File: src/rtl/instr_stream_loader.sv
// Host-side loader for the NPU instruction memory: streams an image into
// port B, reads it back to verify an XOR checksum, then launches and tracks the NPU.
module instr_stream_loader #(
    parameter int unsigned INSTR_WIDTH      = 32,
    parameter int unsigned INSTR_MEM_AWIDTH = 10,
    parameter int unsigned LAUNCH_CYCLES    = 2
) (
    input  logic                        clk,
    input  logic                        reset_npu,
    input  logic                        start_load,
    input  logic                        stop,
    input  logic                        s_valid,
    output logic                        s_ready,
    input  logic [INSTR_WIDTH-1:0]      s_data,
    input  logic                        s_last,
    output logic                        push_instr_enable,
    output logic [INSTR_MEM_AWIDTH-1:0] push_instr_addr,
    output logic [INSTR_WIDTH-1:0]      push_instruction,
    input  logic [INSTR_WIDTH-1:0]      instr_rdata,
    output logic                        npu_reset,
    output logic                        npu_running,
    output logic                        load_done,
    output logic                        load_error,
    output logic [INSTR_MEM_AWIDTH:0]   load_count
);

    localparam int unsigned AW = INSTR_MEM_AWIDTH;
    localparam int unsigned CW = INSTR_MEM_AWIDTH + 1;
    // verify index runs to count+1, and count may equal DEPTH
    localparam int unsigned VW = INSTR_MEM_AWIDTH + 2;
    localparam int unsigned LW = (LAUNCH_CYCLES > 1) ? $clog2(LAUNCH_CYCLES) : 1;
    localparam logic [CW-1:0] LAST_SLOT  = CW'((1 << INSTR_MEM_AWIDTH) - 1);
    localparam logic [LW-1:0] LAUNCH_END = LW'(LAUNCH_CYCLES - 1);

    typedef enum logic [2:0] {
        ST_IDLE,
        ST_LOAD,
        ST_VERIFY,
        ST_LAUNCH,
        ST_RUN,
        ST_ERROR
    } state_e;

    state_e                  state_q, state_d;
    logic                    s_ready_q, s_ready_d;
    logic                    push_en_q, push_en_d;
    logic [AW-1:0]           push_addr_q, push_addr_d;
    logic [INSTR_WIDTH-1:0]  push_data_q, push_data_d;
    logic                    npu_reset_q, npu_reset_d;
    logic                    npu_running_q, npu_running_d;
    logic                    load_done_q, load_done_d;
    logic                    load_error_q, load_error_d;
    logic [CW-1:0]           count_q, count_d;
    logic [INSTR_WIDTH-1:0]  wcs_q, wcs_d;
    logic [INSTR_WIDTH-1:0]  rcs_q, rcs_d;
    logic [VW-1:0]           vidx_q, vidx_d;
    logic [LW-1:0]           lc_q, lc_d;

    // Next-state and next-output computation for the load/verify/launch sequence
    always_comb begin
        state_d       = state_q;
        s_ready_d     = 1'b0;
        push_en_d     = 1'b0;
        push_addr_d   = '0;
        push_data_d   = push_data_q;
        npu_reset_d   = 1'b1;
        npu_running_d = 1'b0;
        load_done_d   = load_done_q;
        load_error_d  = load_error_q;
        count_d       = count_q;
        wcs_d         = wcs_q;
        rcs_d         = rcs_q;
        vidx_d        = vidx_q;
        lc_d          = lc_q;

        unique case (state_q)
            ST_IDLE, ST_ERROR: begin
                if (start_load) begin
                    state_d      = ST_LOAD;
                    s_ready_d    = 1'b1;
                    count_d      = '0;
                    wcs_d        = '0;
                    rcs_d        = '0;
                    load_done_d  = 1'b0;
                    load_error_d = 1'b0;
                end
            end
            ST_LOAD: begin
                s_ready_d = 1'b1;
                if (s_valid && s_ready_q) begin
                    push_en_d   = 1'b1;
                    push_addr_d = count_q[AW-1:0];
                    push_data_d = s_data;
                    count_d     = count_q + CW'(1);
                    wcs_d       = wcs_q ^ s_data;
                    if (s_last) begin
                        state_d   = ST_VERIFY;
                        s_ready_d = 1'b0;
                        vidx_d    = '0;
                    end else if (count_q == LAST_SLOT) begin
                        state_d      = ST_ERROR;
                        s_ready_d    = 1'b0;
                        load_error_d = 1'b1;
                    end
                end
            end
            ST_VERIFY: begin
                // index 0 is the final write cycle; reads of addr i land at index i+2
                vidx_d = vidx_q + VW'(1);
                if (vidx_q < VW'(count_q)) begin
                    push_addr_d = vidx_q[AW-1:0];
                end
                if (vidx_q >= VW'(2)) begin
                    rcs_d = rcs_q ^ instr_rdata;
                end
                if (vidx_q == VW'(count_q) + VW'(1)) begin
                    if ((rcs_q ^ instr_rdata) == wcs_q) begin
                        state_d     = ST_LAUNCH;
                        load_done_d = 1'b1;
                        lc_d        = '0;
                    end else begin
                        state_d      = ST_ERROR;
                        load_error_d = 1'b1;
                    end
                end
            end
            ST_LAUNCH: begin
                if (lc_q == LAUNCH_END) begin
                    state_d       = ST_RUN;
                    npu_reset_d   = 1'b0;
                    npu_running_d = 1'b1;
                end else begin
                    lc_d = lc_q + LW'(1);
                end
            end
            ST_RUN: begin
                npu_reset_d   = 1'b0;
                npu_running_d = 1'b1;
                if (stop) begin
                    state_d       = ST_IDLE;
                    npu_reset_d   = 1'b1;
                    npu_running_d = 1'b0;
                end
            end
            default: begin
                state_d = ST_IDLE;
            end
        endcase
    end

    // State and output registers with synchronous reset
    always_ff @(posedge clk) begin
        if (reset_npu) begin
            state_q       <= ST_IDLE;
            s_ready_q     <= 1'b0;
            push_en_q     <= 1'b0;
            push_addr_q   <= '0;
            push_data_q   <= '0;
            npu_reset_q   <= 1'b1;
            npu_running_q <= 1'b0;
            load_done_q   <= 1'b0;
            load_error_q  <= 1'b0;
            count_q       <= '0;
            wcs_q         <= '0;
            rcs_q         <= '0;
            vidx_q        <= '0;
            lc_q          <= '0;
        end else begin
            state_q       <= state_d;
            s_ready_q     <= s_ready_d;
            push_en_q     <= push_en_d;
            push_addr_q   <= push_addr_d;
            push_data_q   <= push_data_d;
            npu_reset_q   <= npu_reset_d;
            npu_running_q <= npu_running_d;
            load_done_q   <= load_done_d;
            load_error_q  <= load_error_d;
            count_q       <= count_d;
            wcs_q         <= wcs_d;
            rcs_q         <= rcs_d;
            vidx_q        <= vidx_d;
            lc_q          <= lc_d;
        end
    end

    assign s_ready           = s_ready_q;
    assign push_instr_enable = push_en_q;
    assign push_instr_addr   = push_addr_q;
    assign push_instruction  = push_data_q;
    assign npu_reset         = npu_reset_q;
    assign npu_running       = npu_running_q;
    assign load_done         = load_done_q;
    assign load_error        = load_error_q;
    assign load_count        = count_q;

endmodule

File: config.mk
export PLATFORM = asap7
export DESIGN_NAME = instr_stream_loader
export DESIGN_NICKNAME = d
export VERILOG_FILES = /design/src/rtl/instr_stream_loader.sv
export SDC_FILE = /design/constraint.sdc
export NUM_CORES = 1
export LEC_CHECK = 0
export BUFFER_PORTS_ARGS = -buffer_cell BUFx2_ASAP7_75t_R
export CAP_MARGIN = 20
export CELL_PAD_IN_SITES_DETAIL_PLACEMENT = 1
export CELL_PAD_IN_SITES_GLOBAL_PLACEMENT = 2
export CORE_ASPECT_RATIO = 0.8
export CORE_UTILIZATION = 41
export CORNER = WC
export DETAILED_ROUTE_END_ITERATION = 12
export PLACE_DENSITY_LB_ADDON = 0.1
export SYNTH_ARGS = -nofsm -noshare
export SYNTH_HDL_FRONTEND = slang
export SYNTH_SLANG_ARGS = --single-unit
File: constraint.sdc
# times in ps, capacitances in fF
create_clock -name clk -period 1520 [get_ports clk]
set_clock_uncertainty 10 [all_clocks]
set_input_delay 228 -clock clk [delete_from_list [all_inputs] [get_ports clk]]
set_output_delay 228 -clock clk [all_outputs]
set_load 2 [all_outputs]
# Word level (Yosys, flattened, before mapping)
# Index checks and enable logic that the tools add are counted.
# op_classes
addsub	4
n_reduce_logical	17
eq_ne	20
bitwise_logic	3
n_mux	49
n_lt_le_gt_ge	2
# ops
op	count
case mux 32 bit (2 select lines)	2
2-to-1 mux 32 bit	3
bitwise XOR 32 bit	2
equality test 32 bit	1
2-to-1 mux 12 bit	2
2-to-1 mux 3 bit	8
case mux 12 bit (2 select lines)	1
2-to-1 mux 11 bit	2
inequality test 2 bit (second input constant)	11
case mux 11 bit (2 select lines)	1
2-to-1 mux 1 bit	20
2-to-1 mux 10 bit	2
case mux 10 bit (2 select lines)	1
case mux 3 bit (5 select lines)	1
adder 11 x 1 -> 12 bit (second input constant)	1
adder 12 x 1 -> 12 bit (second input constant)	1
equality test 12 bit	1
>= comparator 12 x 2 -> 1 bit (second input constant)	1
less-than comparator 12 x 11 -> 1 bit	1
AND reduction 3 bit	4
adder 11 x 1 -> 11 bit (second input constant)	1
equality test 11 x 10 -> 1 bit (second input constant)	1
case mux 1 bit (2 select lines)	5
nonzero test 2 bit	4
15 further kinds	18
# totals
output_inout_bits	59
wordCells	109
register_bits	139
inputBits	70

# Logic depth before layout (Yosys ltp)
# Gate-level depths: netlist of run 1.
# depth
ltp_word	5
depth_mapped	11
depth_no_buf	7

# Least setup slack after synthesis of run 1
# No wires, ideal clock.
# synth_timing
kind	input to register
from	input s_valid
to	register vidx_q[11]
t_required_ps	1481.8
slack_ps	867.0
path_buffers	0
t_arrival_ps	614.8
setup_time_ps	28.2
path_stages	7
cell_sequence	INVx1 -> OR4x1 -> AO21x1 -> OR5x1 -> OR5x1 -> XOR2x2 -> AND2x2
# synth_via
elab_chain_cells	3
# synth_lines
item	line_no	rtl
start: declaration	12	input logic s_valid,
logical AND 1 bit	90	if (s_valid && s_ready_q) begin
inequality test 2 bit (no source line)	-	
AND reduction 3 bit (no source line)	-	
end signal: assignment	181	vidx_q <= vidx_d;
end: declaration	56	logic [VW-1:0] vidx_q, vidx_d;
# Every way passes these cells.
# A chain may end at the register's enable or synchronous reset.

# Final worst setup path of run 1
# layout_timing
from	register state_q[1]
to	register rcs_q[24]
# layout_via
elab_chain_cells	4
elab_cells_between_ends	9
cone_classes	eq/ne (4); mux (1); reduce/logical (4)
# layout_lines
item	line_no	rtl
start: declaration	44	state_e state_q, state_d;
start signal: assignment	169	state_q <= state_d;
equality test 3 bit or zero test 3 bit (tied branches)	76	unique case (state_q)
OR reduction 2 bit	76	
inequality test 2 bit (no source line) or nonzero test 2 bit (tied branches)	-	
AND reduction 3 bit (no source line)	-	
end signal: assignment	180	rcs_q <= rcs_d;
end: declaration	55	logic [INSTR_WIDTH-1:0] rcs_q, rcs_d;
# Parallel ways exist; a longest one is shown, timed or not.

==> run metrics, run 1 <==
Critical Path AT=roughly 880 ps; sequential power share=36.5%; Slew Viols, Final=0; DR top layer=M5; Residual DRC=0; Fmax=approximately 1300 MHz; drt first pass iters=4; worst-margin pin slew=roughly 230 ps; final cell count without fillers=about 1100; M2 wire length=~1.3 mm; post-synth net total=approximately 970; CP startpoint kind=flop; Setup CP Type=reg2reg; Placed Instances=around 1000; minimum clock period=a little under 800 ps; cts bufs inserted=17; required time worst endpoint=1612 ps; CTS tree=done; Synth Area per Inst=0.130 um^2; max-cap violations=0; DIE WIDTH=between 20 and 25 um; vias in the first global route=about 7900; clock sink total=between 100 and 150; Post-Syn Area=about 120 um^2; Slowest-stage cell, CP=DFFHQNx1; crit end category=flop; first-pass GRT wire length=approximately 4.3 mm; HPWL Detailed=roughly 2.1 mm; crit-path max FO=34; initial core utilization=41.7%; root buf cell=BUFx4; final hold vios=0; Ys Warns=1; Cell Chain, Critical Path=INVx1 -> AND3x1 -> AND4x1 -> BUFx2 -> INVx1 -> OA21x2 -> BUFx2 -> AOI21x1 -> OA21x2; global route total overflow=0; die span in y=between 15 and 20 um; Worst IR Drop VDD=around 0.00087 V; final setup violation count=0; synthesis-to-finish area growth=9.31%; combinational power share=between 30% and 40%; top post-synthesis cells by area=DFFHQNx1, XNOR2x2, BUFx2; WL final=between 2 and 3 mm; NetSw=0.106 mW; post-synthesis xor/xnor area fraction=between 10 and 15%; largest net degree at the start of global routing=38; largest family of logic cells by synthesized area=compound AO/OA/AOI/OAI gates; largest area contributor in the netlist=DFFHQNx1; Final period util=between 50% and 60%; Layout fillers=1761; Worst path max stage delay=about 120 ps; P per Cell Area=~2700 nW/um^2; post-CTS setup buffer count=0; Ant. Diodes=0; share of cells above drive strength 1=~47%; top cell type's share of synthesized area=about a third; switching fraction of total power=~31%; nets=approximately 1000; M4 Wirelength=approximately 220 um; WL M3=1.29 mm; Total GRT Usage=under 10%; cts hold-fix bufs=0; simple-gate share of the synthesized area=about a fifth; Clock power frac=around a quarter; initial DRC count=190; internal power=between 0.2 and 0.25 mW; IO Pins=~130; Rel. slew slack=a little over a quarter; Max Buffers Root-to-Sink=2; Worst Hold Class=reg2reg; post-synthesis adder-cell area fraction=0%; Vias per Instance=roughly 7.6; clock transition at the registers of the reported paths=~22 ps; Core Box Area=278 um^2; Antenna Nets Post-Route=0; Worst-Skew Late Latency=roughly 130 ps; die footprint=354 um^2; DR WL/cell=around 2.7 um; status=finished clean; gpl congestion=around 0.56; Seq/Total Area, Yosys=35.0%; Core Rows=55; vias post-DR=approximately 8200; # port buffers=between 100 and 150; compound-gate portion of the synthesized area=just over 20%; post-CTS sizing=0; synth unique cells=33; Syn Inst Count=slightly below 900; H-Tree Depth=4; Pleak=1700 nW; setup TNS=0 ps; Seq cells post-synth=around 140; RSZ-0062 raised after global routing=no
## per-layer routing
| metal | GRT usage [%] | vias up |
|---|---|---|
| M7 | 0 | - |
| M6 | 0 | 0 |
| M5 | 2.10 | 0 |
| M4 | 3.09 | 77 |
| M3 | 19.0 | 410 |
| M2 | 23.7 | 4584 |
| M1 | - | 3091 |
## state kept, by name, indices dropped and copies added, names as in the netlist, 3 cells and up
name and count:
wcs_q 32, state_q 3, push_instr_addr 10, load_count 11
vidx_q 12, rcs_q 32, push_instruction 32
## power groups by stage
stage / registers [mW] / clock network [mW] / logic, mW
6_report: 0.126 / 0.0877 / 0.131
5_1_grt: 0.127 / 0.0918 / 0.138
2_1_floorplan: 0.125 / 0 / 0.120
3_3_place_gp: 0.129 / 0 / 0.130
4_1_cts: 0.126 / 0.0888 / 0.132
3_5_place_dp: 0.129 / 0 / 0.132
## cells in the mapped netlist
cell      number
OA21x2        39
OAI21x1        9
AND2x2        71
AOI211x1       4
AO21x1        48
AO222x2        1
BUFx4f         1
OA31x2         1
OR3x2          1
OAI22x1       15
DFFHQNx1     139
NAND2x1       21
XNOR2x2      105
AND3x1        55
OR5x1          5
AOI221x1       3
AND4x1         5
BUFx6f         2
AOI22x1        1
OR2x2         10
NOR2x2         1
BUFx2         97
INVx1         82
AOI21x1       38
AO22x1         5
OA211x2       46
NOR2x1         7
XOR2x2         3
BUFx3          3
AO221x1        2
OR3x1         51
OR4x1         22
NOR3x1         2
## cell type report
type	count	area, um^2	area share (%)
Multi-Input combinational cell	571	64.0	50.6
Sequential cell	139	40.5	32.0
Timing Repair Buffer	137	9.99	7.88
Clock buffer	28	5.10	4.03
Inverter	82	3.60	2.84
Tap cell	110	3.21	2.53
Clock inverter	3	0.219	0.173
## layout by cell type (no fill, tap or decap), types with 38 or more instances in the layout
cell | netlist | final
AOI21x1 | 38 | 38
DFFHQNx1 | 139 | 139
AND2x2 | 71 | 71
AO21x1 | 48 | 48
BUFx2 | 97 | 140
OR3x1 | 51 | 51
AND3x1 | 55 | 55
XNOR2x2 | 105 | 105
OA211x2 | 46 | 46
OA21x2 | 39 | 39
INVx1 | 82 | 81
## cells by family after synthesis
logic type | Yosys count
buffers and inverters | 185
AO/OA/AOI/OAI | 212
flip-flops | 139
AND/OR/NAND/NOR | 251
XOR/XNOR | 108
## metrics by stage
stage	utilization, %	hold slack, ps	power [mW]	area (um^2)	setup slack [ps]
floorplan	-	64.4	0.245	116	867
global placement	43.6	67.6	0.259	121	759
detailed placement	43.6	67.9	0.261	121	734
CTS	45.5	68.3	0.347	127	734
global route	45.5	71.7	0.357	127	704
finish	45.5	68.0	0.345	127	732
## worst paths after layout
path                                   end  slack, ps        from  depth (start not counted)
worst max-delay path             rcs_q[24]        732  state_q[1]                          9
worst min-delay path            load_error         68  load_error                          1
worst max register to register   rcs_q[24]        732  state_q[1]                          9
worst min register to register  load_error         68  load_error                          1
## critical path, delay by kind of cell (launching register included)
| kind | cells | cell delay (ps) |
|---|---|---|
| AOI/OAI and AO/OA | 3 | 137 |
| and+or+nand+nor | 2 | 156 |
| buffers and inverters | 4 | 317 |
| DFF | 1 | 123 |
Note: power is estimated with default switching activity, not from simulation.
==> run 2: changes to the inputs <==
--- a/config.mk
+++ b/config.mk
@@ -10,7 +10,7 @@
 export CELL_PAD_IN_SITES_DETAIL_PLACEMENT = 1
 export CELL_PAD_IN_SITES_GLOBAL_PLACEMENT = 2
 export CORE_ASPECT_RATIO = 0.8
-export CORE_UTILIZATION = 41
+export CORE_UTILIZATION = 38
 export CORNER = WC
 export DETAILED_ROUTE_END_ITERATION = 12
 export PLACE_DENSITY_LB_ADDON = 0.1
==> constraint.sdc (replaced) <==
# times in ps, capacitances in fF
create_clock -name clk -period 820 [get_ports clk]
set_clock_uncertainty 10 [all_clocks]
set_input_delay 123 -clock clk [delete_from_list [all_inputs] [get_ports clk]]
set_output_delay 123 -clock clk [all_outputs]
set_load 2 [all_outputs]
==> run 2 against run 1 <==
Effect of this change:
- combinational power rose by 87%
- sequential cell count did not move
- core utilization fell by 3.0 points
- hold slack got worse by 30 ps
- clock power rose by 96%
- count of clock-buffer cells in the layout fell by 5
- non-clock buffer count rose by 1
==> run metrics, run 2 (same netlist as run 1, synthesis figures left out) <==
Total GRT Usage=9.18% (was 9.82%); most common cell after layout, fill and taps aside=DFFHQNx1 (was BUFx2); CP startpoint kind=flop (unchanged); first-pass GRT wire length=4.30 mm (about the same); Residual DRC=0 (unchanged); WL M3=1.27 mm (was 1.29 mm); H-Tree Depth=4 (unchanged); RSZ-0062 raised after global routing=no (unchanged); most frequent cells in the layout=DFFHQNx1, BUFx2, XNOR2x2 (was BUFx2, DFFHQNx1, XNOR2x2); fin worst setup slack=145 ps (was 732 ps); P per Cell Area=5100 nW/um^2 (was 2720 nW/um^2); final instance area=128 um^2 (was 127 um^2); hold depth=2 (was 1); vias in the first global route=7939 (was 7914); Ant. Diodes=0 (unchanged); synthesis-to-finish area growth=10.1% (was 9.31%); gpl congestion=0.549 (was 0.557); M4 Wirelength=206 um (was 215 um); WL final=2.86 mm (was 2.84 mm); M2 wire length=1.31 mm (was 1.27 mm); Worst-Skew Late Latency=126 ps (was 125 ps); setup TNS=0 ps (unchanged); max-cap violations=0 (unchanged); Placed Instances=1044 (was 1039); Setup WS pre-CTS=147 ps (was 734 ps); cts hold-fix bufs=0 (unchanged); # port buffers=128 (unchanged); crit-path max FO=20 (was 34); clock transition at the registers of the reported paths=25 ps (was 22 ps); post-CTS setup buffer count=0 (unchanged); largest net degree at the start of global routing=40 (was 38); Rel. slew slack=13.5% (was 27.2%); global route total overflow=0 (unchanged); required time worst endpoint=926 ps (was 1612 ps); Fmax=1480 MHz (was 1270 MHz); R2R cell count=8 (was 9); Vias per Instance=7.51 (was 7.63); Antenna Nets Post-Route=0 (unchanged); nets=1019 (was 1018); Pleak=1710 nW (was 1700 nW); vias post-DR=8077 (was 8162); post-CTS sizing=0 (unchanged); Worst IR Drop VDD=0.00155 V (was 0.000869 V); crit end category=flop (unchanged); DIE WIDTH=21.5 um (was 20.8 um); final hold vios=0 (unchanged); placed instance area=122 um^2 (was 121 um^2); Core Rows=57 (was 55); Final period util=82.3% (was 51.8%); worst-margin pin slew=277 ps (was 233 ps); Setup CP Type=reg2reg (unchanged); clock sink total=139 (unchanged); Max Buffers Root-to-Sink=2 (unchanged); cts bufs inserted=17 (unchanged); initial core utilization=38.6% (was 41.7%); DR WL/cell=2.66 um (about the same); Worst Hold Class=in2reg (was reg2reg); minimum clock period=675 ps (was 788 ps); die footprint=379 um^2 (was 354 um^2); IO Pins=129 (unchanged); Core Box Area=300 um^2 (was 278 um^2); die span in y=17.6 um (was 17.0 um); share of cells above drive strength 1=46.7% (was 46.6%); Slew Viols, Final=0 (unchanged); CTS tree=done (unchanged); HPWL Detailed=2.08 mm (was 2.11 mm); final cell count without fillers=1076 (was 1070); drt first pass iters=3 (was 4); initial DRC count=117 (was 190); fin util=42.5% (was 45.5%); root buf cell=BUFx4 (unchanged); status=finished clean (unchanged); final setup violation count=0 (unchanged); Critical Path AT=782 ps (was 880 ps)
==> run 2: changes by cell type in the layout (fill, tap and decap cells not counted) <==
cell / previous run / this run
BUFx2: 140 / 134
BUFx24: 1 / 2
INVx3: 3 / 4
BUFx6f: 0 / 1
BUFx10: 19 / 18
INVx6: 0 / 1
INVx5: 0 / 3
BUFx3: 0 / 3
CKINVDCx5p33: 0 / 1
BUFx4f: 4 / 2
==> run 2: layer usage <==
metal	global-route usage, %	up-vias	part of all wire (%)
M3	17.0	337	44
M1	-	3094	-
M4	3.36	95	7.2
M2	22.4	4551	46
M6	0	0	0
M5	2.13	0	2.9
M7	0	-	0
==> run 2: metrics by stage <==
stage,power [mW],hold WS (ps)
final,0.651,38.3
after global routing,0.673,29.1
after CTS,0.655,33.9
after detailed placement,0.486,81.9
after global placement,0.483,81.6
after floorplan,0.453,64.4
==> run 2: power breakdown <==
| group | internal (mW) | leakage [nW] | switching (mW) |
|---|---|---|---|
| combinational | 0.137 | 1240 | 0.107 |
| sequential | 0.206 | 357 | 0.0272 |
| clock | 0.102 | 115 | 0.0689 |
==> run 2: cell type report <==
type | count | area, um^2
clock inverter | 9 | 1.04
timing repair buffer | 138 | 10.2
sequential | 139 | 40.5
multi-input combinational | 571 | 64.0
fill | 1835 | 172
clock buffer | 23 | 4.88
inverter | 82 | 3.60
tap | 114 | 3.32
==> run 2: worst max-delay path, stage by stage (launching register included) <==
cell      delay, ps
DFFHQNx1        122
INVx1            79
OAI21x1          30
OA211x2          75
NOR2x1          122
BUFx3            96
AND2x2           46
XNOR2x2          52
AND2x2           29
==> run 2: final timing paths <==
kind | start | end | slack [ps]
setup / recovery | state_q[2] | wcs_q[3] | 145
hold / removal | s_data[4] | push_instruction[4] | 38
setup reg to reg | state_q[2] | wcs_q[3] | 145
hold reg to reg | vidx_q[0] | push_instr_addr[0] | 86
==> run 3: changes to the inputs <==
--- a/config.mk
+++ b/config.mk
@@ -10,7 +10,7 @@
 export CELL_PAD_IN_SITES_DETAIL_PLACEMENT = 1
 export CELL_PAD_IN_SITES_GLOBAL_PLACEMENT = 2
 export CORE_ASPECT_RATIO = 0.8
-export CORE_UTILIZATION = 38
+export CORE_UTILIZATION = 34
 export CORNER = WC
 export DETAILED_ROUTE_END_ITERATION = 12
 export PLACE_DENSITY_LB_ADDON = 0.1
==> constraint.sdc (replaced) <==
# times in ps, capacitances in fF
create_clock -name clk -period 610 [get_ports clk]
set_clock_uncertainty 10 [all_clocks]
set_input_delay 91.5 -clock clk [delete_from_list [all_inputs] [get_ports clk]]
set_output_delay 91.5 -clock clk [all_outputs]
set_load 2 [all_outputs]
==> run 3 against run 2 <==
Effect of this change:
- global-route usage fell by 0.54 points
- register-to-register slack got worse by 86 ps
- worst setup slack got worse by 86 ps
- sequential cell count did not move
- cell area rose by 2.9%
- non-clock buffer count rose by 46
- via count rose by 3.0%
- sequential share of layout area fell by 0.91 points
- critical path type unchanged
- largest cell class unchanged
- largest power group unchanged
==> run metrics, run 3 (same netlist as run 1, synthesis figures left out) <==
status=finished clean (unchanged); NetSw=0.274 mW (was 0.204 mW); P per Cell Area=6830 nW/um^2 (was 5100 nW/um^2); Worst Hold Class=in2reg (unchanged); Slowest-stage cell, CP=OR5x1 (was DFFHQNx1); Final period util=90.4% (was 82.3%); most common cell after layout, fill and taps aside=BUFx2 (was DFFHQNx1); Rel. slew slack=15.8% (was 13.5%); Ant. Diodes=0 (unchanged); Vias per Instance=7.39 (was 7.51); drt first pass iters=4 (was 3); vias in the first global route=8142 (was 7939); sequential power share=34.8% (was 35.9%); final cell count without fillers=1126 (was 1076); final setup violation count=0 (unchanged); clock sink total=139 (unchanged); Slew Viols, Final=0 (unchanged); clock transition at the registers of the reported paths=24 ps (was 25 ps); root buf cell=BUFx4 (unchanged); Cell Chain, Critical Path=OR4x1 -> BUFx2 -> NOR2x1 -> XNOR2x2 -> OR5x1 -> OR2x2 -> OA211x2 (was INVx1 -> OAI21x1 -> OA211x2 -> NOR2x1 -> BUFx3 -> AND2x2 -> XNOR2x2 -> AND2x2); HPWL Detailed=2.19 mm (was 2.08 mm); Antenna Nets Post-Route=0 (unchanged); CTS tree=done (unchanged); max-cap violations=0 (unchanged); # port buffers=128 (unchanged); CP startpoint kind=flop (unchanged); Pleak=1780 nW (was 1710 nW); Max Buffers Root-to-Sink=2 (unchanged); Fmax=1810 MHz (was 1480 MHz); Core Rows=60 (was 57); hold slack=9.14 ps (was 38.3 ps); min-delay src=s_data[9] (was s_data[4]); Residual DRC=0 (unchanged); Total GRT Usage=8.65% (was 9.18%); worst-margin pin slew=269 ps (was 277 ps); Worst path max stage delay=102 ps (was 122 ps); initial DRC count=153 (was 117); Worst IR Drop VDD=0.00220 V (was 0.00155 V); r2r setup slk=59 ps (was 145 ps); crit-path max FO=6 (was 20); Setup WS pre-CTS=65.8 ps (was 147 ps); crit end category=flop (unchanged); most frequent cells in the layout=BUFx2, DFFHQNx1, XNOR2x2 (was DFFHQNx1, BUFx2, XNOR2x2); die footprint=419 um^2 (was 379 um^2); share of cells above drive strength 1=49.0% (was 46.7%); internal power=0.621 mW (was 0.445 mW); crit path from=load_count[3] (was state_q[2]); synthesis-to-finish area growth=13.3% (was 10.1%); vias post-DR=8320 (was 8077); gpl congestion=0.535 (was 0.549); global route total overflow=0 (unchanged); largest net degree at the start of global routing=67 (was 40); Setup CP Type=reg2reg (unchanged); Core Box Area=333 um^2 (was 300 um^2); Critical Path AT=654 ps (was 782 ps); combinational power share=37.8% (was 37.7%); switching fraction of total power=30.5% (was 31.3%); required time worst endpoint=713 ps (was 926 ps); minimum clock period=551 ps (was 675 ps); WL final=2.97 mm (was 2.86 mm); H-Tree Depth=4 (unchanged); fin worst setup slack=58.8 ps (was 145 ps); DIE WIDTH=22.6 um (was 21.5 um); FF-to-FF End=lc_q (was wcs_q[3]); Clock power frac=27.4% (was 26.4%); hold depth=2 (unchanged); setup TNS=0 ps (unchanged); Critical R2R Launch=load_count[3] (was state_q[2]); RSZ-0062 raised after global routing=no (unchanged); initial core utilization=34.8% (was 38.6%); die span in y=18.5 um (was 17.6 um); final hold vios=0 (unchanged); first-pass GRT wire length=4.51 mm (was 4.30 mm); Worst-Skew Late Latency=125 ps (was 126 ps); Hold Path End=push_instruction[9] (was push_instruction[4]); IO Pins=129 (unchanged); cts bufs inserted=17 (unchanged); DR WL/cell=2.64 um (was 2.66 um); fin util=39.4% (was 42.5%); R2R cell count=7 (was 8); nets=1065 (was 1019); Placed Instances=1077 (was 1044); post-CTS setup buffer count=0 (unchanged)
-- run 3: cell types whose count changed in the layout (fill, tap and decap cells not counted), sizes merged --
cell     delta
CKINVDC     -1
BUF        +48
INV         -3
-- run 3: how the worst max path moves through the flow --
stage / to / slack (ps) / cells after the start
after floorplan: lc_q / 35 / 9
after global placement: vidx_q[10] / 64 / 9
after detailed placement: vidx_q[10] / 66 / 9
after CTS: lc_q / 60 / 7
after global routing: rcs_q[12] / 41 / 7
final: lc_q / 59 / 7
-- run 3: power groups by stage --
stage	clock network [mW]	registers [mW]	logic, mW
floorplan	0	0.311	0.298
global placement	0	0.319	0.336
detailed placement	0	0.320	0.339
CTS	0.250	0.312	0.340
global route	0.256	0.315	0.357
finish	0.246	0.312	0.339
-- run 3: layout make-up --
| class | instances | area, um^2 |
|---|---|---|
| fill | 1950 | 202 |
| multi-input combinational | 571 | 64.0 |
| timing repair buffer | 184 | 13.6 |
| sequential | 139 | 40.5 |
| clock buffer | 25 | 5.61 |
| inverter | 82 | 3.62 |
| tap | 120 | 3.50 |
| clock inverter | 5 | 0.423 |
-- run 3: critical path: cells and delay by family, from the launching register on --
family                 cells  cell delay (ps)
AO/OA/AOI/OAI              1               54
XOR/XNOR                   1               59
buffers and inverters      1               48
flip-flops                 1               98
AND/OR/NAND/NOR            4              268
-- run 3: timing repair --
action,in CTS,in global routing
resized for setup,0,0
hold buffers,0,19
endpoints found under the hold margin,0,19
-- run 3: through the flow --
step | power (mW) | instance area [um^2]
floorplan | 0.609 | 116
global placement | 0.655 | 124
detailed placement | 0.659 | 124
CTS | 0.903 | 130
global route | 0.928 | 131
finish | 0.897 | 131
-- run 3: routing by layer --
metal / share of wire, % / global-route usage [%] / routed length (um) / vias up
M7: 0 / 0 / 0 / -
M6: 0 / 0 / 0 / 0
M2: 44 / 20.7 / 1310 / 4696
M1: - / - / - / 3184
M4: 6.0 / 2.56 / 178 / 99
M5: 3.3 / 2.32 / 99 / 0
M3: 46 / 16.7 / 1380 / 341
